[config.mk]
export PLATFORM = ihp-sg13g2
export DESIGN_NAME = mul_div_unit_flat
export DESIGN_NICKNAME = d
export VERILOG_FILES = /design/src/rtl/mul_div_unit_if.sv /design/src/rtl/mul_div_unit.sv /design/src/flat_wrapper.sv
export SDC_FILE = /design/constraint.sdc
export NUM_CORES = 2
export LEC_CHECK = 0
export BUFFER_PORTS_ARGS = -buffer_cell sg13g2_buf_4
export CAP_MARGIN = 20
export CORE_MARGIN = 22
export CORE_UTILIZATION = 60
export DETAILED_ROUTE_END_ITERATION = 12
export PLACE_DENSITY = 0.8
export SETUP_SLACK_MARGIN = 0.3
export SKIP_CTS_REPAIR_TIMING = 1
export SLEW_MARGIN = 40
export SYNTH_ARGS = -nofsm -noshare
export SYNTH_HDL_FRONTEND = slang
export SYNTH_SLANG_ARGS = --single-unit
[constraint.sdc]
create_clock -name clk -period 9.7 [get_ports clk]
set_input_delay 0.97 -clock clk [delete_from_list [all_inputs] [get_ports clk]]
set_output_delay 0.97 -clock clk [all_outputs]
set_load 0.005 [all_outputs]
[src/rtl/mul_div_unit_if.sv]
`default_nettype none
// ============================================================================
// Module   : mul_div_unit_if
// Brief    : Request/result bundle between the pipeline and the HI/LO unit.
// Revision : 1.0
// ============================================================================
interface mul_div_unit_if #(
    parameter int W = 64
);
    logic         start;
    logic [2:0]   op;
    logic         dword;
    logic [W-1:0] a;
    logic [W-1:0] b;
    logic         abort;
    logic         busy;
    logic         done;
    logic [W-1:0] hi;
    logic [W-1:0] lo;

    modport master (
        output start, op, dword, a, b, abort,
        input  busy, done, hi, lo
    );

    modport slave (
        input  start, op, dword, a, b, abort,
        output busy, done, hi, lo
    );
endinterface
`default_nettype wire

[src/rtl/mul_div_unit.sv]
`default_nettype none
// ============================================================================
// Module   : mul_div_unit
// Brief    : Iterative multiply / restoring divide unit owning the HI/LO pair.
// Revision : 1.0
// ============================================================================
module mul_div_unit #(
    parameter int W    = 64,
    parameter int STEP = 1
) (
    input  logic         clk,
    input  logic         rstn,
    mul_div_unit_if.slave bus
);
    localparam int H  = W / 2;
    localparam int CW = $clog2(W + 1);
    localparam logic [CW-1:0] CNT_DWORD = CW'(W / STEP);
    localparam logic [CW-1:0] CNT_WORD  = CW'(H / STEP);

    typedef enum logic [1:0] {IDLE = 2'd0, RUN = 2'd1, FIX = 2'd2} state_t;

    state_t          state, state_nxt;
    logic [CW-1:0]   count;
    logic            is_div, is_dw, neg_q, neg_r, div_zero;
    logic [W-1:0]    opa, opb, rem, hi, lo;
    logic [2*W-1:0]  acc;
    logic            done;

    function automatic logic [W-1:0] trim(input logic [W-1:0] x, input logic dw);
        return dw ? x : {{H{1'b0}}, x[H-1:0]};
    endfunction

    function automatic logic [W-1:0] sext(input logic [W-1:0] x, input logic dw);
        return dw ? x : {{H{x[H-1]}}, x[H-1:0]};
    endfunction

    function automatic logic top_bit(input logic [W-1:0] x, input logic dw);
        return dw ? x[W-1] : x[H-1];
    endfunction

    // Operand capture: word ops see only the low half, signed ops work on magnitudes
    logic         arith_op, mt_op, launch, mt_write, sgn_op, sa, sb;
    logic [W-1:0] a_t, b_t, a_mag, b_mag;

    always_comb begin
        arith_op = (bus.op[2] == 1'b0);
        mt_op    = (bus.op[2:1] == 2'b10);
        launch   = (state == IDLE) && bus.start && !bus.abort && arith_op;
        mt_write = (state == IDLE) && bus.start && !bus.abort && mt_op;
        sgn_op   = ~bus.op[0];
        a_t      = trim(bus.a, bus.dword);
        b_t      = trim(bus.b, bus.dword);
        sa       = sgn_op & top_bit(bus.a, bus.dword);
        sb       = sgn_op & top_bit(bus.b, bus.dword);
        a_mag    = sa ? trim(-a_t, bus.dword) : a_t;
        b_mag    = sb ? trim(-b_t, bus.dword) : b_t;
    end

    always_ff @(posedge clk or negedge rstn) begin
        if (!rstn) state <= IDLE;
        else       state <= state_nxt;
    end

    always_comb begin
        state_nxt = state;
        case (state)
            IDLE:    if (launch) state_nxt = RUN;
            RUN:     if (bus.abort) state_nxt = IDLE;
                     else if (count == CW'(1)) state_nxt = FIX;
            FIX:     state_nxt = IDLE;
            default: state_nxt = IDLE;
        endcase
    end

    // One RUN cycle resolves STEP bits, MSB first for both multiply and divide
    logic [2*W-1:0] acc_s;
    logic [W-1:0]   opa_s, rem_s;
    logic [W:0]     rem_sh, rem_diff;
    logic           qbit;

    always_comb begin
        acc_s    = acc;
        opa_s    = opa;
        rem_s    = rem;
        rem_sh   = '0;
        rem_diff = '0;
        qbit     = 1'b0;
        for (int i = 0; i < STEP; i++) begin
            if (is_div) begin
                rem_sh   = {rem_s, top_bit(opa_s, is_dw)};
                rem_diff = rem_sh - {1'b0, opb};
                qbit     = (rem_sh >= {1'b0, opb});
                rem_s    = qbit ? rem_diff[W-1:0] : rem_sh[W-1:0];
                opa_s    = {opa_s[W-2:0], qbit};
            end else begin
                acc_s = {acc_s[2*W-2:0], 1'b0}
                      + (top_bit(opa_s, is_dw) ? {{W{1'b0}}, opb} : {2*W{1'b0}});
                opa_s = {opa_s[W-2:0], 1'b0};
            end
        end
    end

    // Sign correction; a zero divisor leaves the dividend in rem and forces all-ones quotient
    logic [2*W-1:0] prod;
    logic [W-1:0]   q_t, r_t, q_v, r_v, hi_f, lo_f;

    always_comb begin
        prod = neg_q ? -acc : acc;
        q_t  = trim(opa, is_dw);
        r_t  = trim(rem, is_dw);
        q_v  = neg_q ? trim(-q_t, is_dw) : q_t;
        r_v  = neg_r ? trim(-r_t, is_dw) : r_t;
        if (is_div) begin
            lo_f = div_zero ? {W{1'b1}} : sext(q_v, is_dw);
            hi_f = sext(r_v, is_dw);
        end else begin
            lo_f = sext(prod[W-1:0], is_dw);
            hi_f = is_dw ? prod[2*W-1:W] : sext({{H{1'b0}}, prod[W-1:H]}, 1'b0);
        end
    end

    always_ff @(posedge clk or negedge rstn) begin
        if (!rstn) begin
            count    <= '0;
            is_div   <= 1'b0;
            is_dw    <= 1'b0;
            neg_q    <= 1'b0;
            neg_r    <= 1'b0;
            div_zero <= 1'b0;
            opa      <= '0;
            opb      <= '0;
            rem      <= '0;
            acc      <= '0;
            hi       <= '0;
            lo       <= '0;
            done     <= 1'b0;
        end else begin
            done <= 1'b0;
            if (launch) begin
                count    <= bus.dword ? CNT_DWORD : CNT_WORD;
                is_div   <= bus.op[1];
                is_dw    <= bus.dword;
                neg_q    <= sa ^ sb;
                neg_r    <= sa;
                div_zero <= (b_t == '0);
                opa      <= a_mag;
                opb      <= b_mag;
                rem      <= '0;
                acc      <= '0;
            end else if (state == RUN) begin
                acc   <= acc_s;
                opa   <= opa_s;
                rem   <= rem_s;
                count <= bus.abort ? '0 : count - CW'(1);
            end
            if (state == FIX) begin
                count <= '0;
                if (!bus.abort) begin
                    hi   <= hi_f;
                    lo   <= lo_f;
                    done <= 1'b1;
                end
            end
            if (mt_write) begin
                if (bus.op[0]) lo <= bus.a;
                else           hi <= bus.a;
            end
        end
    end

    assign bus.busy = (state != IDLE);
    assign bus.done = done;
    assign bus.hi   = hi;
    assign bus.lo   = lo;
endmodule
`default_nettype wire
[src/flat_wrapper.sv]
// flat-port wrapper written by rule: the top's interface ports become plain ports
module mul_div_unit_flat 
#(
    parameter int W    = 64,
    parameter int STEP = 1
)
  (clk, rstn, bus_start, bus_op, bus_dword, bus_a, bus_b, bus_abort, bus_busy, bus_done, bus_hi, bus_lo);
  mul_div_unit_if #(.W(W)) bus_i ();
  input  logic clk;
  input  logic rstn;
  input wire logic [$bits(bus_i.start)-1:0] bus_start;
  input wire logic [$bits(bus_i.op)-1:0] bus_op;
  input wire logic [$bits(bus_i.dword)-1:0] bus_dword;
  input wire logic [$bits(bus_i.a)-1:0] bus_a;
  input wire logic [$bits(bus_i.b)-1:0] bus_b;
  input wire logic [$bits(bus_i.abort)-1:0] bus_abort;
  output wire logic [$bits(bus_i.busy)-1:0] bus_busy;
  output wire logic [$bits(bus_i.done)-1:0] bus_done;
  output wire logic [$bits(bus_i.hi)-1:0] bus_hi;
  output wire logic [$bits(bus_i.lo)-1:0] bus_lo;
  assign bus_i.start = bus_start;
  assign bus_i.op = bus_op;
  assign bus_i.dword = bus_dword;
  assign bus_i.a = bus_a;
  assign bus_i.b = bus_b;
  assign bus_i.abort = bus_abort;
  assign bus_busy = bus_i.busy;
  assign bus_done = bus_i.done;
  assign bus_hi = bus_i.hi;
  assign bus_lo = bus_i.lo;
  mul_div_unit #(.W(W), .STEP(STEP)) u_core (.clk(clk), .rstn(rstn), .bus(bus_i));
endmodule
; ---- Word level (Yosys, flattened, before mapping)
; Index checks and enable logic that the tools add are counted.
[word_totals]
regBits = 463
input_bits = 136
word_cells = 102
[op_classes]
add_sub_neg = 8
magnitude_cmp = 1
eq_ne = 7
mux = 53
n_bitwise = 5
n_reduce_logical = 14
[ops]
columns = operator, count
row1 = 64-bit 2-to-1 mux, 34
row2 = 128-bit 2-to-1 mux, 4
row3 = 64-bit negation, 4
row4 = 128-bit adder, 1
row5 = 128-bit negation, 1
row6 = 65-bit by 64-bit greater-or-equal comparator with 1-bit output, 1
row7 = 64-bit logical NOT, 1
row8 = 64-bit subtractor, 1
row9 = 7-bit 2-to-1 mux, 5
row10 = 7-bit by 1-bit == test with 1-bit output (second input constant), 1
row11 = 7-bit by 1-bit subtractor with 7-bit output (second input constant), 1
row12 = 1-bit 2-to-1 mux, 6
row13 = 2-bit 2-to-1 mux, 3
row14 = 2-bit AND reduction, 3
row15 = 2-bit nonzero test, 3
row16 = 2-bit == test (second input constant), 2
row17 = 1-bit logical AND, 4
row18 = 2-bit one-hot mux with 2 select lines, 1
row19 = 3-bit by 2-bit != test with 1-bit output (second input constant), 1
row20 = 3-bit nonzero test, 1
row21 = 1-bit bitwise AND, 2
row22 = 2-bit by 1-bit == test with 1-bit output (second input constant), 1
row23 = 2-bit logical NOT, 1
row24 = 2-bit by 1-bit != test with 1-bit output (second input constant), 1
row25 = 4 further kinds, 5

; ---- Logic depth before layout (Yosys ltp)
[depth]
ltp_word = 11
depth_mapped = 28
ltp_nobuf = 17

; ---- Worst setup path after synthesis
; Ideal clock, no wire load.
[synth_timing]
kind = input-to-reg
start = input bus_b[1]
end = register u_core.opb[51]
arrival_time_ns = 3.418
t_required_ns = 9.570
setup_slack_ns = 6.152
cell_stages = 22
path_buffers = 5
path_cell_list = buf_8 -> nor4_2 -> and4_1 -> buf_8 -> nand4_1 -> nor4_2 -> nand3_1 -> nor2_2 -> nand3b_1 -> buf_4 -> nor4_2 -> and4_1 -> buf_2 -> nand3b_1 -> buf_4 -> nor3_2 -> o21ai_1 -> or3_1 -> nand2_2 -> xnor2_1 -> nand3_1 -> o21ai_1
[synth_between]
elab_chain_cells = 4
[synth_lines]
columns = element, line
row1 = "start, declared", flat_wrapper.sv:15  ; input wire logic [$bits(bus_i.b)-1:0] bus_b;
row2 = 64-bit 2-to-1 mux, mul_div_unit.sv:30  ; return dw ? x : {{H{1'b0}}, x[H-1:0]};
row3 = 64-bit negation, mul_div_unit.sv:56  ; b_mag = sb ? trim(-b_t, bus.dword) : b_t;
row4 = 64-bit 2-to-1 mux, mul_div_unit.sv:30
row5 = 64-bit 2-to-1 mux, mul_div_unit.sv:56
row6 = "end signal, assigned", mul_div_unit.sv:147  ; opb <= b_mag;
row7 = "end, declared", mul_div_unit.sv:25  ; logic [W-1:0] opa, opb, rem, hi, lo;
; No other way between the ends.
; A chain may end at the register's enable or synchronous reset.

; ---- Worst setup path after layout
[layout_timing]
start = register u_core.opa[31]
end = register u_core.acc[127]
[layout_between]
elab_chain_cells = 6
[layout_lines]
columns = element, line
row1 = "start, declared", mul_div_unit.sv:25
row2 = "start signal, assigned", mul_div_unit.sv:146  ; opa <= a_mag;
row3 = "start signal, assigned", mul_div_unit.sv:152  ; opa <= opa_s;
row4 = 1-bit 2-to-1 mux, mul_div_unit.sv:38  ; return dw ? x[W-1] : x[H-1];
row5 = 64-bit 2-to-1 mux, mul_div_unit.sv:97  ; + (top_bit(opa_s, is_dw) ? {{W{1'b0}}, opb} : {2*W{1'b0}});
row6 = 128-bit adder, mul_div_unit.sv:97
row7 = 128-bit 2-to-1 mux, mul_div_unit.sv:89  ; if (is_div) begin
row8 = 128-bit 2-to-1 mux, mul_div_unit.sv:150  ; end else if (state == RUN) begin
row9 = 128-bit 2-to-1 mux, mul_div_unit.sv:139  ; if (launch) begin
row10 = "end signal, assigned", mul_div_unit.sv:151  ; acc <= acc_s;
row11 = "end, declared", mul_div_unit.sv:26  ; logic [2*W-1:0] acc;
; No other way between the ends. The select of a mux whose other input is x is not followed.

==> flow_summary.yaml <==
clock_network:
  clk_latency_ns: 0.35
  cts_sinks: 463
  tritoncts: "built"
  cts_root_buf: "buf_16"
  cts_buffers: 75
  clockBufferDepth: 3
  h-tree-depth: 4
  path_clk_slew_ns: 0.03
setup_path:
  critPathArrivalTime_ns: 4.89
  crit-reg2reg-launch: "u_core.opa[31]"
  r2r-end: "u_core.acc[127]"
  crit_required_ns: 9.93
  end_kind: "flip-flop"
  reg2reg_depth: 21
  path_max_fanout: 8
  crit_type: "flip-flop to flip-flop"
  r2r_slack_ns: 5.04
  startpoint_type: "flip-flop"
sta:
  setup_tns_ns: 0
  fin_crit_sh_pct: 48.0
  slew_headroom_pct: 76.9
  drv_fanout: 1
  rsz0062_at_grt: "false"
  setup_viol: 0
  worstMarginPinSlew_ns: 0.579
  fin_crit_ns: 4.66
  finalHoldViolations: 0
  slew_viol_final: 0
  fmax_mhz: 215
  fin_skew_ns: 0.0310
finish:
  multi_input_area_um2: 42900
  final_cell_area_um2: 79000
  layout.cells.non_filler: 5929
  final_util_pct: 64.7
  seq_area_um2: 22700
  syn_to_final_growth_pct: 6.85
  nets: 6060
  drive_above_1_share_pct: 6.17
  antenna_cells: 0
  fillCellCount: 6351
power_and_ir_drop:
  switchingPower_mw: 4.01
  power_mw: 10.6
  p_leak_nw: 3140
  combPwrFrac_pct: 44.5
  p_int_mw: 6.57
  powerDensity_nw_per_um2: 134
  clkPwrFrac_pct: 17.4
  seqPwrFrac_pct: 38.1
  swShare_pct: 37.9
  ir_drop_v: 0.00785
place:
  dp_cells: 5847
  portBuffers: 265
  place_area_um2: 75300
  dp_hpwl_mm: 161
  gp_congestion: 0.591
drt:
  dr_wl_metal3_mm: 92.3
  via_per_inst: 6.98
  drcViolationCount: 0
  vias: 41400
  avgRoutedWirePerCell_um: 33.1
  wl_metal4_mm: 18.6
  dr.pass1.iters: 5
  wirelength_metal2_mm: 83.8
  wl_mm: 196
  ant_nets: 0
  drt-initial-drc-count: 3692
yosys:
  synth-main-ff-cell: "dfrbpq_1"
  synth_seq_area_share_pct: 30.7
  synthDistinctLibCells: 33
  syn_area_um2: 73900
  yosys_warnings: 1
  synth_nets: 5979
  syn_inst: 5843
  ys_ff_latch: 463
  syn-mean-instance-area_um2: 12.7
floorplanning:
  core_region_area_um2: 122000
  die_area_um2: 156000
  ioPinCount: 266
  tap_cells: 0
  initial_utilization_pct: 60.6
  fp.dieW_um: 395
  die_h_um: 395
  rows: 92
global_routing:
  antenna_found_initial: 0
  track_usage_pct: 15.9
  grt_overflow: 0
  grt_start_max_net_pins: 17
  grt_pass1_vias: 38400
  grt_pass1_wl_mm: 287
hold_path:
  hold_path_end: "u_core.acc[92]"
  hp-class: "flip-flop to flip-flop"
  hp-start: "u_core.acc[92]"
  whs_path_depth: 2
status:
  violations: "fanout limit"
  run_status: "complete, but fails checks"
flow_run:
  cap_violations: 0
[through the flow]
| step | hold slack (ns) | setup WS [ns] |
|---|---|---|
| after floorplan | 0.272 | 6.15 |
| after global placement | 0.285 | 5.11 |
| after detailed placement | 0.291 | 5.00 |
| after CTS | 0.298 | 5.11 |
| after global routing | 0.322 | 4.71 |
| final | 0.297 | 5.04 |
[cell families after synthesis]
kind of cell / after synthesis / share of synthesized area (%)
simple gates: 2026 / 23.5
mux: 42 / 1.03
xor+xnor: 709 / 13.9
flops: 463 / 30.7
buf+inv: 1162 / 11.4
compound gates: 1441 / 19.5
[cells in the mapped netlist (55+ instances only)]
cell / count / area [µm²]
a21o_1: 84 / 1070
a21oi_1: 275 / 2490
a221oi_1: 99 / 1440
a22oi_1: 266 / 2890
and2_1: 64 / 581
buf_1: 684 / 4960
buf_2: 109 / 989
dfrbpq_1: 463 / 22700
inv_1: 327 / 1780
nand2_1: 640 / 4640
nand2b_1: 116 / 1050
nand3_1: 229 / 2080
nor2_1: 416 / 3020
nor2b_1: 90 / 816
nor3_1: 120 / 1090
o21ai_1: 717 / 6500
or2_1: 105 / 953
or3_1: 55 / 699
xnor2_1: 474 / 6880
xor2_1: 235 / 3410
[critical path, cell delays in order, from the launching register on]
cell and delay [ns]:
dfrbpq_1 0.25, mux2_1 0.26, buf_1 0.23, buf_1 0.20
buf_1 0.17, buf_1 0.18, nand2_1 0.09, xnor2_1 0.18
and4_1 0.22, nand2_1 0.06, o21ai_1 0.04, a22oi_1 0.22
or3_1 0.23, a21oi_1 0.22, o21ai_1 0.10, a21oi_1 0.15
nand4_1 0.29, nor4_1 0.50, nand4_1 0.46, nor4_2 0.24
nand4_1 0.18, nand3_1 0.08
[per-layer routing]
layer / up-vias / track usage [%] / part of all wire (%)
Metal5: - / 0.332 / 0.87
Metal4: 85 / 1.71 / 9.5
Metal3: 2461 / 26.7 / 47
Metal2: 19000 / 35.7 / 43
Metal1: 19800 / - / -
[layout make-up]
class | count | share of cell area, %
Multi-Input combinational cell | 4218 | 54.2
Sequential cell | 463 | 28.7
Timing Repair Buffer | 839 | 10.1
Clock buffer | 81 | 4.65
Inverter | 327 | 2.25
Clock inverter | 1 | 0.00689
[cells in the final DEF, fill, tap and decap left out, types with 116 or more instances in the layout]
cell type	Yosys	final
nand3_1	229	229
xnor2_1	474	474
nor3_1	120	120
a21oi_1	275	275
buf_4	35	265
dfrbpq_1	463	463
nor2_1	416	416
buf_1	684	574
nand2_1	640	640
o21ai_1	717	717
nand2b_1	116	116
a22oi_1	266	266
inv_1	327	328
xor2_1	235	235
[power by group through the flow]
| stage | combinational (mW) | clock, mW | sequential (mW) |
|---|---|---|---|
| 2_1_floorplan | 3.60 | 0 | 3.60 |
| 3_3_place_gp | 4.46 | 0 | 4.01 |
| 3_5_place_dp | 4.56 | 0 | 4.02 |
| 4_1_cts | 4.60 | 1.83 | 4.01 |
| 5_1_grt | 5.08 | 1.90 | 4.08 |
| 6_report | 4.71 | 1.84 | 4.03 |
[registers in the layout, summed over array words and instances (netlist names)]
name             flops
u_core.opb          64
u_core.div_zero      1
u_core.is_dw         1
u_core.neg_r         1
u_core.bus.hi       64
u_core.acc         128
u_core.bus.done      1
u_core.rem          64
u_core.is_div        1
u_core.neg_q         1
u_core.count         7
u_core.opa          64
u_core.bus.lo       64
u_core.state         2
[worst max path at each step]
stage,startpoint,end,slack [ns],depth (start not counted)
after floorplan,bus_b[1],u_core.opb[51],6.15,22
after global placement,bus_b[0],u_core.opb[51],5.11,18
after detailed placement,bus_b[0],u_core.opb[51],5.00,18
after CTS,u_core.opa[31],u_core.acc[127],5.11,21
after global routing,u_core.opa[31],u_core.acc[127],4.71,21
final,u_core.opa[31],u_core.acc[127],5.04,21
(Power assumes the default switching activity.)
